### config.mk
export PLATFORM = ihp-sg13g2
export DESIGN_NAME = accu_group_arbiter_flat
export DESIGN_NICKNAME = d
export VERILOG_FILES = /design/src/rtl/accu_group_arbiter_pkg.sv /design/src/rtl/accu_group_arbiter_if.sv /design/src/rtl/accu_group_arbiter_rr_pick.sv /design/src/rtl/accu_group_arbiter.sv /design/src/flat_wrapper.sv
export SDC_FILE = /design/constraint.sdc
export NUM_CORES = 1
export LEC_CHECK = 0
export ABC_AREA = 1
export BUFFER_PORTS_ARGS = -buffer_cell sg13g2_buf_2
export CORE_AREA = 20 20 95 98
export CTS_CLUSTER_SIZE = 6
export DETAILED_ROUTE_END_ITERATION = 8
export DIE_AREA = 0 0 115 118
export PLACE_DENSITY = 0.76
export REMOVE_ABC_BUFFERS = 1
export SYNTH_ARGS = -nofsm -noshare
export SYNTH_HDL_FRONTEND = slang
export SYNTH_HIERARCHICAL = 1
export SYNTH_SLANG_ARGS = --single-unit
### constraint.sdc
create_clock -name clk -period 1.19 [get_ports clk]
set_input_delay 0.119 -clock clk [delete_from_list [all_inputs] [get_ports clk]]
set_output_delay 0.119 -clock clk [all_outputs]
set_load 0.01 [all_outputs]
### src/rtl/accu_group_arbiter_pkg.sv
// Shared types and defaults for the accumulator group arbiter slice.
package accu_pkg;

    typedef enum logic [1:0] {IDLE, BUSY, WAIT_RES} arb_state_e;

    localparam int NUM_REQ_DEF   = 4;
    localparam int GROUP_LEN_DEF = 4;
    localparam int DATA_W_DEF    = 8;
    localparam int SUM_W_DEF     = 10;

    // Increment modulo n; used for the round-robin pointer.
    function automatic int unsigned wrap_inc(input int unsigned v, input int unsigned n);
        return (v + 1 >= n) ? 0 : v + 1;
    endfunction

endpackage

### src/rtl/accu_group_arbiter_if.sv
// Requester-side streams, accumulator link and tagged result bus of the group arbiter.
interface accu_group_arbiter_if #(
    parameter int NUM_REQ = 4,
    parameter int DATA_W  = 8,
    parameter int SUM_W   = 10
);
    localparam int ID_W = $clog2(NUM_REQ);

    logic [NUM_REQ-1:0]        req_valid;
    logic [NUM_REQ*DATA_W-1:0] req_data;
    logic [NUM_REQ-1:0]        req_ready;
    logic                      acc_valid_in;
    logic [DATA_W-1:0]         acc_data_in;
    logic                      acc_valid_out;
    logic [SUM_W-1:0]          acc_data_out;
    logic                      res_valid;
    logic [ID_W-1:0]           res_id;
    logic [SUM_W-1:0]          res_data;

    modport slave (
        input  req_valid, req_data, acc_valid_out, acc_data_out,
        output req_ready, acc_valid_in, acc_data_in, res_valid, res_id, res_data
    );

    modport master (
        output req_valid, req_data, acc_valid_out, acc_data_out,
        input  req_ready, acc_valid_in, acc_data_in, res_valid, res_id, res_data
    );

endinterface

### src/rtl/accu_group_arbiter_rr_pick.sv
// Combinational round-robin picker: first valid requester at or after rr_ptr, wrapping.
module accu_rr_pick #(
    parameter int NUM_REQ = 4,
    parameter int ID_W    = $clog2(NUM_REQ)
) (
    input  logic [NUM_REQ-1:0] req_valid,
    input  logic [ID_W-1:0]    rr_ptr,
    output logic [ID_W-1:0]    grant_id,
    output logic               any_req
);

    always_comb begin : pick
        int unsigned idx;
        logic [ID_W-1:0] idx_l;
        grant_id = '0;
        any_req  = 1'b0;
        idx      = 0;
        idx_l    = '0;
        for (int unsigned k = 0; k < NUM_REQ; k++) begin
            idx = 32'(rr_ptr) + k;
            if (idx >= NUM_REQ) idx = idx - NUM_REQ;
            idx_l = ID_W'(idx);
            if (!any_req && req_valid[idx_l]) begin
                any_req  = 1'b1;
                grant_id = idx_l;
            end
        end
    end

endmodule

### src/rtl/accu_group_arbiter.sv
// Grants one 4-beat accumulator to a requester per group and returns the tagged sum.
// Optional per-requester completed-group counters under `ACCU_ARB_STATS_EN.
module accu_group_arbiter
    import accu_pkg::*;
#(
    parameter int NUM_REQ   = NUM_REQ_DEF,
    parameter int DATA_W    = DATA_W_DEF,
    parameter int SUM_W     = SUM_W_DEF,
    parameter int GROUP_LEN = GROUP_LEN_DEF
) (
    input  logic                  clk,
    input  logic                  rst_n,
    accu_group_arbiter_if.slave   bus,
`ifdef ACCU_ARB_STATS_EN
    output logic [NUM_REQ*16-1:0] grp_cnt,
`endif
    output logic                  proto_err
);

    localparam int ID_W  = $clog2(NUM_REQ);
    localparam int CNT_W = (GROUP_LEN > 1) ? $clog2(GROUP_LEN) : 1;

    arb_state_e       state;
    logic [ID_W-1:0]  rr_ptr;
    logic [ID_W-1:0]  owner;
    logic [ID_W-1:0]  grant_id;
    logic             any_req;
    logic [CNT_W-1:0] beat_cnt;
    logic             owner_valid;

    accu_rr_pick #(.NUM_REQ(NUM_REQ), .ID_W(ID_W)) u_pick (
        .req_valid (bus.req_valid),
        .rr_ptr    (rr_ptr),
        .grant_id  (grant_id),
        .any_req   (any_req)
    );

    assign owner_valid = bus.req_valid[owner];

    // Owner's stream is passed straight through to the accumulator while BUSY.
    always_comb begin
        bus.req_ready    = '0;
        bus.acc_valid_in = 1'b0;
        bus.acc_data_in  = '0;
        if (state == BUSY) begin
            bus.req_ready[owner] = 1'b1;
            bus.acc_valid_in     = owner_valid;
            bus.acc_data_in      = bus.req_data[int'(owner)*DATA_W +: DATA_W];
        end
    end

    always_ff @(posedge clk or negedge rst_n) begin
        if (!rst_n) begin
            state        <= IDLE;
            rr_ptr       <= '0;
            owner        <= '0;
            beat_cnt     <= '0;
            bus.res_valid <= 1'b0;
            bus.res_id    <= '0;
            bus.res_data  <= '0;
            proto_err    <= 1'b0;
        end else begin
            bus.res_valid <= 1'b0;
            if (bus.acc_valid_out && state != WAIT_RES) proto_err <= 1'b1;
            case (state)
                IDLE: begin
                    if (any_req) begin
                        owner <= grant_id;
                        state <= BUSY;
                    end
                end
                BUSY: begin
                    if (owner_valid) begin
                        if (beat_cnt == CNT_W'(GROUP_LEN - 1)) begin
                            beat_cnt <= '0;
                            state    <= WAIT_RES;
                        end else begin
                            beat_cnt <= beat_cnt + 1'b1;
                        end
                    end
                end
                WAIT_RES: begin
                    if (bus.acc_valid_out) begin
                        bus.res_valid <= 1'b1;
                        bus.res_id    <= owner;
                        bus.res_data  <= SUM_W'(bus.acc_data_out);
                        rr_ptr        <= ID_W'(wrap_inc(32'(owner), NUM_REQ));
                        state         <= IDLE;
                    end
                end
                default: state <= IDLE;
            endcase
        end
    end

`ifdef ACCU_ARB_STATS_EN
    always_ff @(posedge clk or negedge rst_n) begin
        if (!rst_n) begin
            grp_cnt <= '0;
        end else if (bus.res_valid) begin
            for (int unsigned i = 0; i < NUM_REQ; i++) begin
                if (bus.res_id == ID_W'(i) && grp_cnt[i*16 +: 16] != 16'hFFFF)
                    grp_cnt[i*16 +: 16] <= grp_cnt[i*16 +: 16] + 16'd1;
            end
        end
    end
`endif

endmodule

### src/flat_wrapper.sv
// flat-port wrapper written by rule: the top's interface ports become plain ports
module accu_group_arbiter_flat import accu_pkg::*;
#(
    parameter int NUM_REQ   = NUM_REQ_DEF,
    parameter int DATA_W    = DATA_W_DEF,
    parameter int SUM_W     = SUM_W_DEF,
    parameter int GROUP_LEN = GROUP_LEN_DEF
)
  (clk, rst_n, proto_err, bus_req_valid, bus_req_data, bus_acc_valid_out, bus_acc_data_out, bus_req_ready, bus_acc_valid_in, bus_acc_data_in, bus_res_valid, bus_res_id, bus_res_data);
  accu_group_arbiter_if #(.NUM_REQ(NUM_REQ), .DATA_W(DATA_W), .SUM_W(SUM_W)) bus_i ();
  input  logic clk;
  input  logic rst_n;
  output logic proto_err;
  input wire logic [$bits(bus_i.req_valid)-1:0] bus_req_valid;
  input wire logic [$bits(bus_i.req_data)-1:0] bus_req_data;
  input wire logic [$bits(bus_i.acc_valid_out)-1:0] bus_acc_valid_out;
  input wire logic [$bits(bus_i.acc_data_out)-1:0] bus_acc_data_out;
  output wire logic [$bits(bus_i.req_ready)-1:0] bus_req_ready;
  output wire logic [$bits(bus_i.acc_valid_in)-1:0] bus_acc_valid_in;
  output wire logic [$bits(bus_i.acc_data_in)-1:0] bus_acc_data_in;
  output wire logic [$bits(bus_i.res_valid)-1:0] bus_res_valid;
  output wire logic [$bits(bus_i.res_id)-1:0] bus_res_id;
  output wire logic [$bits(bus_i.res_data)-1:0] bus_res_data;
  assign bus_i.req_valid = bus_req_valid;
  assign bus_i.req_data = bus_req_data;
  assign bus_i.acc_valid_out = bus_acc_valid_out;
  assign bus_i.acc_data_out = bus_acc_data_out;
  assign bus_req_ready = bus_i.req_ready;
  assign bus_acc_valid_in = bus_i.acc_valid_in;
  assign bus_acc_data_in = bus_i.acc_data_in;
  assign bus_res_valid = bus_i.res_valid;
  assign bus_res_id = bus_i.res_id;
  assign bus_res_data = bus_i.res_data;
  accu_group_arbiter #(.NUM_REQ(NUM_REQ), .DATA_W(DATA_W), .SUM_W(SUM_W), .GROUP_LEN(GROUP_LEN)) u_core (.clk(clk), .rst_n(rst_n), .bus(bus_i), .proto_err(proto_err));
endmodule
# Word-level counts from Yosys, hierarchy flattened

Cells that the tools add are included.

Logic and storage cells: 86
Bits of input ports: 49
Flip-flop bits (word level): 22

Add/sub/neg operators: 9
Shifts and indexed selects: 1
Reduce and logical (&&, ||, !) cells: 13
$lt $le $gt $ge: 11
Equal/unequal tests: 8
Muxes and demuxes: 36

Operators by type and width:

| kind                | number |
|---|---|
| $shiftx 32x6->8     | 1 |
| $mux 2              | 14 |
| $lt 2x3->1 const B  | 5 |
| $mux 1              | 13 |
| $ge 3x3->1 const B  | 4 |
| $bmux 1 s2          | 5 |
| $mux 8              | 1 |
| $sub 2x1->2 const B | 4 |
| $add 2x1->3 const B | 2 |
| $add 2x2->3 const B | 2 |
| $ne 2x2->1 const B  | 3 |
| $pmux 2 s3          | 1 |
| $reduce_and 2->1    | 3 |
| $logic_and 1x1->1   | 5 |
| $eq 2x2->1 const B  | 2 |
| $mux 4              | 1 |
| $ne 2x1->1 const B  | 2 |
| $reduce_and 4->1    | 1 |
| $ge 2x3->1 const B  | 1 |
| $logic_not 1->1     | 3 |
| $add 2x1->2 const B | 1 |
| $demux 1 s2         | 1 |
| $eq 2x1->1 const B  | 1 |
| $ge 2x1->1 const B  | 1 |
| $logic_not 2->1     | 1 |

# Longest topological paths before layout

Gate-level depths: netlist (run 1).

Depth in word-level cells: 16
Gate-level depth with buffers: 11
Mapped depth without buffers: 10

# Cells and area by module

The synthesis (run 1) kept the hierarchy.

Modules (own cells, without submodules):

| module             | area an instance (um^2) | times used | cells each | seq. area each (um^2) |
|---|---|---|---|---|
| accu_group_arbiter | 2095.0                  | 1          | 121        | 1077.8 |
| accu_rr_pick       | 495.3                   | 1          | 51         | 0.0 |

# Worst setup path after synthesis (run 1)

No wires, ideal clock.

Kind: flip-flop to flip-flop
From: reg u_core.rr_ptr[0]
To: reg u_core.owner[1]
Library setup time: 124 ps
Setup slack: 245 ps
Data arrival time: 821 ps
Data required time: 1066 ps
Clock period less this slack: 945 ps
Stages on the path, launching flop included: 10
Path buffers: 1
Path through: dfrbpq_1 > buf_16 > inv_8 > nand2_1 > nand2_1 > nand2_1 > nand2b_1 > nand3_1 > nor2_1 > a21oi_1

Longest elaborated chain between the ends: 15
Elaborated cells on any way between the ends: 38
Classes of those cells: 7 x add/sub; 4 x order compare; 20 x mux; 7 x reduce/logical

RTL lines:

| what                                                 | line                             | text |
|---|---|---|
| from (decl)                                          | accu_group_arbiter.sv:24         | `logic [ID_W-1:0] rr_ptr;` |
| from (signal assigned)                               | accu_group_arbiter.sv:87         | `rr_ptr <= ID_W'(wrap_inc(32'(owner), NUM_REQ));` |
| branches (longest 13 deep; another with $add 2x1->3) | n/a                              |  |
| $mux 1 *                                             | accu_group_arbiter_rr_pick.sv:23 | `if (!any_req && req_valid[idx_l]) begin` |
| net u_core.any_req                                   | accu_group_arbiter.sv:27         | `logic any_req;` |
| $reduce_and 2->1 (no line) *                         | n/a                              |  |
| to (signal assigned)                                 | accu_group_arbiter.sv:68         | `owner <= grant_id;` |
| to (decl)                                            | accu_group_arbiter.sv:25         | `logic [ID_W-1:0] owner;` |

Mark *: on every way through the listed nets, which the timed path passes. The select of a mux whose other input is x is not followed.
A chain may end at the register's enable or synchronous reset.

# Worst setup path after layout (run 1)

From: reg u_core.owner[1]
To: out bus_acc_valid_in

Longest elaborated chain between the ends: 3

RTL lines:

| what                         | line                     | text |
|---|---|---|
| $bmux 1 s2                   | accu_group_arbiter.sv:38 | `assign owner_valid = bus.req_valid[owner];` |
| $mux 1 (not written as such) | accu_group_arbiter.sv:38 |  |
| $mux 1                       | accu_group_arbiter.sv:45 | `if (state == BUSY) begin` |
| to (decl)                    | flat_wrapper.sv:19       | `output wire logic [$bits(bus_i.acc_valid_in)-1:0] bus_acc_valid_in;` |

No other way between the ends. The select of a mux whose other input is x is not followed.

==> results of run 1 <==
what timing repair did:
item / CTS / global route
endpoints found under the setup margin: 0 / 15
setup buffers: 0 / 8
endpoints found under the hold margin: 0 / 0
resized for setup: 0 / 10
worst max-delay path, stage by stage (launching register included):
cell and delay, ps:
dfrbpq_2 210, inv_1 90, nand2_2 90, nor2b_1 70
nor2_1 50, nand2_2 70, nand2_2 70, inv_1 40
buf_2 80
Yosys cell counts (2+ instances only):
library cell  instances
nor2b_1               4
nand3_1               6
a21o_1                2
dfrbpq_1             22
buf_16                2
nor2_1               11
nand2_2              14
o21ai_1               2
nand2b_1              2
mux2_2                6
a21oi_1              12
nor2_2                7
inv_1                19
xor2_1                2
a22oi_1              17
mux2_1                4
nand2_1              32
per-layer routing:
metal	vias to the layer above	GRT usage	share of wire
Metal5	-	0	0
Metal4	0	0	0.015
Metal3	23	0.0997	0.48
Metal2	654	0.146	0.51
Metal1	781	-	-
state kept, by name, indices dropped and copies added, names as in the netlist:
signal and count:
u_core/bus.res_data 10, u_core/beat_cnt 2, u_core/bus.res_id 2, u_core/owner 2
u_core/rr_ptr 2, u_core/state 2, u_core/bus.res_valid 1, u_core/proto_err 1
final timing paths:
path | endpoint | slack (ps)
max | bus_acc_valid_in | 110
min | u_core/bus.res_data[1] | 120
max reg2reg | u_core/owner[0] | 170
min reg2reg | u_core/proto_err | 290
max in group asynchronous | u_core/rr_ptr[0] | 760
min in group asynchronous | u_core/bus.res_data[6] | 160
stage by stage:
step                TNS [ps]  hold slack [ps]  power [mW]  std cells  setup slack, ps
floorplan                  0              216        2.56        168              189
global placement           0              268        3.21        253              171
detailed placement         0              275        3.23        253              133
CTS                        0              118        3.55        260             15.6
global route           -7.92              113        3.89        268            -7.92
finish                     0              124        3.63        268              115
power breakdown:
| group | switching (mW) | internal (mW) |
|---|---|---|
| combinational | 0.955 | 0.798 |
| clock | 0.156 | 0.160 |
| sequential | 0.140 | 1.42 |
logic make-up (layout without fill, tap and decap cells):
kind of cell           after synthesis  after routing
flip-flops                          22             22
buffers and inverters               25            121
XOR/XNOR                             3              3
AND/OR/NAND/NOR                     78             78
AO/OA/AOI/OAI                       34             34
multiplexers                        10             10
final cells by class:
class                   instances  area (um^2)
inverters                      21          142
clock inverters                 2         10.9
clock buffers                   5         72.6
fillers                       280         1950
multi-input cells             125         1260
flip-flops and latches         22         1080
repair buffers                 93          833
==> qor.txt, run 1 <==
outcome: finished, final reports clean
Initial DRT Pass Iterations: 4
Critical Path End Type: primary output
crit path max fanout: 5
first-pass GRT wire length: 8990 um
Peak VDD IR: 12.5 mV
Final Core Density: 0.636
Vias: 1458
#FFs+latches synth: 22
die area: 0.0136 mm^2
num tapcells: 0
CTS HTree Levels: 2
post-synthesis mux area share: 0.0742
post-synthesis simple-gate area fraction: 0.258
Metal2 Wirelength: 3180 um
Worst Hold Class: in -> reg
most frequent cells in the layout: 78 x buf_2, 32 x nand2_1, 19 x dfrbpq_1, 17 x a22oi_1, 16 x inv_1
diode count: 0
largest net degree at the start of global routing: 9
Final Max Slew Viols: 0
die height: 118 um
leakage power: 144 nW
endpoints failing setup: 0
clock tree buffer depth: 2
ratio of cells with drive above 1 in the final layout: 0.455
commonest non-fill, non-tap cell in the layout: buf_2
worst hold path cell count: 2
largest family of logic cells by synthesized area: simple AND/OR/NAND/NOR gates
Worst R2R Path Depth: 9
IO buf count: 75
register area share after synthesis: 0.416
gr usage total: 0.0604
Mapped Cells: 172
max-fanout violation count: 0
min-delay src: bus_acc_data_out[1]
drt drc: 0
Critical path origin: u_core/owner[1]
Fmax: 930 MHz
Synth cell types: 25
post-DP HPWL: 5330 um
Metal3 WL: 3020 um
synthesized area: 0.00259 mm^2
Routed Metal4 length: 92 um
complex-gate fraction of the synthesized area: 0.136
ys flop type: dfrbpq_1
Starting Density: 0.485
largest cells by area after synthesis: dfrbpq_1 42%, nand2_1 9.0%, a22oi_1 7.1%, nand2_2 5.9%, mux2_2 4.6%
clk slew on worst S/H paths: 40 ps
pwr/cell area: 1070 mW/mm^2
syn_area_per_cell: 15.1 um^2
final worst-path cycle share: 0.903
Clock Latency Late Sink: 190 ps
I/O pins: 76
vias in the first global route: 1376
Final GP Congestion: 0.473
Worst-Margin Slew: 192 ps
Synth Warn #: 5
nets@finish: 317
final hold vios: 0
top-area cell type share of the netlist area: 0.416
CTS tree: built
CP Launch Type: register
maxcap violations: 0
dpl cell area: 0.00323 mm^2
DR WL/cell: 23.5 um
initial antenna violation count: 0
total gr overflow: 0
worst setup path class: reg -> out
die width: 115 um
CTS Hold Bufs: 0
CTS root buf: buf_4
final instance area: 0.00340 mm^2
R2R Path Start: u_core/rr_ptr[0]
DRT iter0 DRCs: 71
vias per cell: 5.44
Post-DRT Antenna Nets: 0
clk_skew: 2.92 ps
core footprint: 0.00534 mm^2
CP arrival: 960 ps
Row Count: 19
CTS Buf Count: 5
Final min period: 1080 ps
leading area contributor after synthesis: dfrbpq_1
max_slew headroom: 0.923
XOR/XNOR Fraction of Synth Area: 0.0168
routed wire length: 6290 um
P&R area growth vs syn: 31.2%
Req. time, crit path: 1070 ps
clk sinks: 22
Note: power is estimated with default switching activity, not from simulation.
==> run 2: changes to the inputs <==
==> constraint.sdc (replaced) <==
create_clock -name clk -period 1.19 [get_ports clk]
set_input_delay 0.0595 -clock clk [delete_from_list [all_inputs] [get_ports clk]]
set_output_delay 0.0595 -clock clk [all_outputs]
set_load 0.01 [all_outputs]
==> run 2 against run 1 <==
Combinational power decreased by 5%. Fmax is 0.68% lower. First-iteration DRC count down 11%. Register-to-register slack got worse by 40 ps. Critical path type unchanged. Largest cell class unchanged. Highest routed layer unchanged.
==> qor.txt, run 2 (synthesis gave the netlist of run 1 again) <==
outcome: finished, final reports clean
clk slew on worst S/H paths: 40 ps
commonest non-fill, non-tap cell in the layout: buf_2
dpl ws: 138 ps
Critical path origin: u_core/owner[1]
Peak VDD IR: 5.64 mV
CTS root buf: buf_4
buffers plus inverters on the worst setup path: 2
die width: 115 um
final worst slack: 108 ps
I/O pins: 76
Final Max Slew Viols: 0
clock tree buffer depth: 2
Reg power frac: 0.439
Sw Share: 0.344
total negative slack: 0 ps
P&R area growth vs syn: 28.4%
vias in the first global route: 1379
Starting Density: 0.485
drt drc: 0
worst hold path cell count: 2
gr usage total: 0.0592
flop-to-flop setup slack: 130 ps
clk sinks: 22
Top reg by flops: u_core/bus.res_data
max-fanout violation count: 0
leakage power: 149 nW
CP Launch Type: register
Worst-Margin Slew: 196 ps
Routed Metal4 length: 34 um
Worst R2R Path Depth: 10
Post-DRT Antenna Nets: 0
Fmax: 924 MHz
min-delay src: bus_acc_data_out[5]
DR WL/cell: 23.2 um
CTS Buf Count: 5
final instance area: 0.00333 mm^2
CTS tree: built
RSZ-0062 raised after global routing: false
final hold vios: 0
max_slew headroom: 0.922
pwr/cell area: 1060 mW/mm^2
CTS HTree Levels: 2
r2r endpoint: u_core/owner[0]
switching pwr: 1.21 mW
Clock Latency Late Sink: 190 ps
Row Count: 19
R2R Path Start: u_core/rr_ptr[0]
CTS Hold Bufs: 0
initial antenna violation count: 0
maxcap violations: 0
largest net degree at the start of global routing: 9
post-DP HPWL: 5180 um
Metal2 Wirelength: 3040 um
Final min period: 1080 ps
die area: 0.0136 mm^2
Worst Hold End: u_core/bus.res_data[5]
routed wire length: 6060 um
Req. time, crit path: 1130 ps
endpoints failing setup: 0
IO buf count: 75
family with the most delay on the worst path: buffers and inverters
vias per cell: 5.33
Worst Hold Class: in -> reg
ratio of cells with drive above 1 in the final layout: 0.441
internal power: 2.31 mW
crit path max-delay cell type: dfrbpq_1
dpl cell area: 0.00322 mm^2
most frequent cells in the layout: 77 x buf_2, 32 x nand2_1, 22 x dfrbpq_1, 19 x inv_1, 17 x a22oi_1
CP arrival: 1020 ps
Initial DRT Pass Iterations: 4
core footprint: 0.00534 mm^2
diode count: 0
num tapcells: 0
total gr overflow: 0
worst hold slack: 59.3 ps
logic gate share of total power: 0.471
nets@finish: 310
max reg flops: 10
Clk pwr share: 0.089
Power Total: 3.52 mW
final worst-path cycle share: 0.910
Metal3 WL: 2990 um
crit path max fanout: 8
worst-path cell chain: nand2_1 > inv_1 > a22oi_1 > a21oi_1 > buf_2
Critical Path End Type: primary output
clk_skew: 2.91 ps
die height: 118 um
worst setup path class: reg -> out
Final GP Congestion: 0.474
DRT iter0 DRCs: 63
Vias: 1390
CP max stage delay: 240 ps
first-pass GRT wire length: 8730 um
[run 2: cell count changes in the layout (fill, tap and decap cells not counted)]
cell,before,now
buf_1,14,8
dfrbpq_1,19,22
dfrbpq_2,3,0
inv_1,16,19
inv_2,5,2
buf_2,78,77
buf_4,5,6
buf_8,1,0
[run 2: area by class of cell]
type / instances / area, um^2
Clock buffer: 5 / 72.6
Clock inverter: 2 / 10.9
Fill cell: 288 / 2020
Inverter: 21 / 136
Multi-Input combinational cell: 125 / 1260
Sequential cell: 22 / 1080
Timing Repair Buffer: 86 / 771
[run 2: stage by stage]
| step | cells | util |
|---|---|---|
| after floorplan | 168 | - |
| after global placement | 252 | 0.603 |
| after detailed placement | 252 | 0.603 |
| after CTS | 259 | 0.619 |
| after global routing | 261 | 0.622 |
| final | 261 | 0.622 |
[run 2: metal layers]
metal	GRT usage	share of wire	up-vias
Metal5	0	0	-
Metal4	0	0.0056	0
Metal3	0.0991	0.49	14
Metal2	0.142	0.50	607
Metal1	-	-	769
[run 2: power by group through the flow]
stage | Combinational [mW] | Sequential (mW) | Clock, mW
finish | 1.66 | 1.55 | 0.314
CTS | 1.66 | 1.55 | 0.325
global placement | 1.64 | 1.56 | 0
detailed placement | 1.64 | 1.57 | 0
floorplan | 0.960 | 1.60 | 0
global route | 1.85 | 1.57 | 0.354
[run 2: timing repair]
action	in CTS	in global routing
resized for setup	0	3
setup buffers	0	2
endpoints found under the setup margin	0	13
[run 2: worst max path at each step]
stage                    endpoint  slack, ps  depth (start not counted)
4_1_cts        bus_acc_data_in[2]         70                          6
2_1_floorplan     u_core/owner[0]        190                          8
5_1_grt        bus_acc_data_in[2]          1                          5
3_3_place_gp      u_core/owner[0]        160                         11
3_5_place_dp      u_core/owner[0]        140                          9
6_report       bus_acc_data_in[2]        110                          5
==> run 3: changes to the inputs <==
--- a/config.mk
+++ b/config.mk
@@ -6,12 +6,13 @@
 export NUM_CORES = 1
 export LEC_CHECK = 0
 export ABC_AREA = 1
-export BUFFER_PORTS_ARGS = -buffer_cell sg13g2_buf_2
-export CORE_AREA = 20 20 95 98
+export CORE_AREA = 20 20 87 90
+export CTS_BUF_LIST = sg13g2_buf_4
 export CTS_CLUSTER_SIZE = 6
 export DETAILED_ROUTE_END_ITERATION = 8
-export DIE_AREA = 0 0 115 118
-export PLACE_DENSITY = 0.76
+export DIE_AREA = 0 0 107 110
+export DONT_BUFFER_PORTS = 1
+export PLACE_DENSITY = 0.74
 export REMOVE_ABC_BUFFERS = 1
 export SYNTH_ARGS = -nofsm -noshare
 export SYNTH_HDL_FRONTEND = slang
==> constraint.sdc (replaced) <==
create_clock -name clk -period 1.19 [get_ports clk]
set_input_delay 0.119 -clock clk [delete_from_list [all_inputs] [get_ports clk]]
set_output_delay 0.119 -clock clk [all_outputs]
set_load 0.01 [all_outputs]
==> run 3 against run 2 <==
Sequential cell count stayed put. Register-to-register slack worse by 30 ps. Total power is 9.2% lower. Core utilization is 1.0 points lower. Clock skew hardly changed. Critical path depth stayed put. First-iteration DRC count is 19% higher. Combinational power is 25% lower. Fmax is 0.89% lower. Largest cell class unchanged. Clock-buffer cell count stayed put. Non-clock buffer count is 80 lower. Worst hold slack worse by 30 ps.
==> qor.txt, run 3 (synthesis gave the netlist of run 1 again) <==
Final GP Congestion: 0.489
max reg flops: 10
max-fanout violation count: 0
Starting Density: 0.604
Worst-Margin Slew: 207 ps
Power Total: 3.20 mW
internal power: 2.06 mW
clk sinks: 22
post-DP HPWL: 4660 um
clk slew on worst S/H paths: 40 ps
clock tree buffer depth: 2
most frequent cells in the layout: 32 x nand2_1, 20 x dfrbpq_1, 19 x inv_1, 17 x a22oi_1, 14 x nand2_2
die width: 107 um
Final min period: 1090 ps
ratio of cells with drive above 1 in the final layout: 0.249
Post-DRT Antenna Nets: 0
CTS HTree Levels: 2
Fmax: 916 MHz
commonest non-fill, non-tap cell in the layout: nand2_1
# placed instances: 173
Worst Hold Class: in -> async
vias per cell: 6.41
vias in the first global route: 1152
Initial DRT Pass Iterations: 4
CP Launch Type: register
worst-path cell chain: inv_1 > nand2_2 > inv_1 > a22oi_1 > a21oi_1
Vias: 1160
gr usage total: 0.0642
endpoints failing setup: 0
CTS tree: built
layout filler cell count: 244
Most common cell on crit path: inv_1
core footprint: 0.00429 mm^2
dpl cell area: 0.00251 mm^2
Sw Share: 0.356
CTS root buf: buf_4
die area: 0.0118 mm^2
CP max stage delay: 220 ps
drt drc: 0
switching pwr: 1.14 mW
Req. time, crit path: 1070 ps
I/O pins: 76
IO buf count: 0
final instance area: 0.00263 mm^2
Clk pwr share: 0.097
Critical Path End Type: primary output
DRT iter0 DRCs: 75
RSZ-0062 raised after global routing: true
clk_skew: 2.55 ps
maxcap violations: 0
final hold vios: 0
crit path max-delay cell type: dfrbpq_1
die height: 110 um
CTS Buf Count: 5
busiest grt layer: Metal2
routed wire length: 5520 um
grt Metal2 use: 0.181
max_slew headroom: 0.917
logic gate share of total power: 0.391
Metal4 usage: 0
nets@finish: 230
diode count: 0
Final Max Slew Viols: 0
num tapcells: 0
P&R area growth vs syn: 1.33%
total gr overflow: 0
crit path max fanout: 8
final worst-path cycle share: 0.918
worst setup path class: reg -> out
first-pass GRT wire length: 8110 um
outcome: finished, final reports clean
GR Metal3 Demand/Resource: 0.0854
Peak VDD IR: 9.35 mV
Top reg by flops: u_core/bus.res_data
CP arrival: 970 ps
initial antenna violation count: 0
Row Count: 17
leakage power: 115 nW
Reg power frac: 0.512
pwr/cell area: 1220 mW/mm^2
largest net degree at the start of global routing: 23
Clock Latency Late Sink: 180 ps
DR WL/cell: 30.5 um
Cell Count, Final, Fillers Out: 181
run 3: changes by cell type in the layout (fill, tap and decap cells not counted), moves of 2 or more:
cell      previous run  this run
dfrbpq_2             0         2
buf_2               77         2
dfrbpq_1            22        20
a21oi_2              1         4
a21oi_1             12         9
buf_1                8         4
run 3: path summary, 6_finish.rpt:
path / startpoint / cells after the start / endpoint / slack [ps]
min in group clk: bus_acc_valid_out / 2 / u_core/proto_err / 60
hold reg to reg: u_core/beat_cnt[1] / 2 / u_core/beat_cnt[1] / 310
setup / recovery: u_core/owner[1] / 5 / bus_acc_data_in[0] / 100
setup reg to reg: u_core/rr_ptr[0] / 10 / u_core/owner[0] / 100
hold / removal: rst_n / 0 / u_core/beat_cnt[0] / 30
max in group asynchronous: rst_n / 0 / u_core/bus.res_data[2] / 1130
run 3: critical path, delay by kind of cell (launching register included):
family,cells,cell delay [ps]
AO/OA/AOI/OAI,2,240
buffers and inverters,2,230
flip-flops,1,220
AND/OR/NAND/NOR,1,90
run 3: through the flow:
step / hold slack [ps] / util / worst slack [ps] / TNS, ps
2_1_floorplan: 216 / - / 189 / 0
3_3_place_gp: 228 / 0.584 / 141 / 0
3_5_place_dp: 226 / 0.584 / 51.2 / 0
4_1_cts: 30.3 / 0.604 / 26.6 / 0
5_1_grt: 16.4 / 0.612 / -25.7 / -25.7
6_report: 28.8 / 0.612 / 97.8 / 0
run 3: layout make-up:
class,count,area [um^2],area share
clock buffer,5,72.6,0.0276
sequential,22,1080,0.412
multi-input combinational,125,1280,0.487
clock inverter,2,10.9,0.00415
timing repair buffer,6,47.2,0.0180
inverter,21,136,0.0518
run 3: routing by layer:
layer / vias to the layer above / wire [um] / share of wire
Metal3: 26 / 2080 / 0.38
Metal4: 0 / 135 / 0.024
Metal5: - / 0 / 0
Metal1: 606 / - / -
Metal2: 528 / 3310 / 0.60
run 3: repair_timing:
item	CTS	global route
hold buffers	0	0
setup endpoints to repair	0	13
resized for setup	0	9
setup buffers	0	1
run 3: power by group through the flow:
stage	clock (mW)	sequential, mW	combinational [mW]
6_report	0.310	1.64	1.25
5_1_grt	0.363	1.67	1.39
4_1_cts	0.321	1.64	1.21
3_5_place_dp	0	1.66	1.20
3_3_place_gp	0	1.64	1.17
2_1_floorplan	0	1.60	0.960
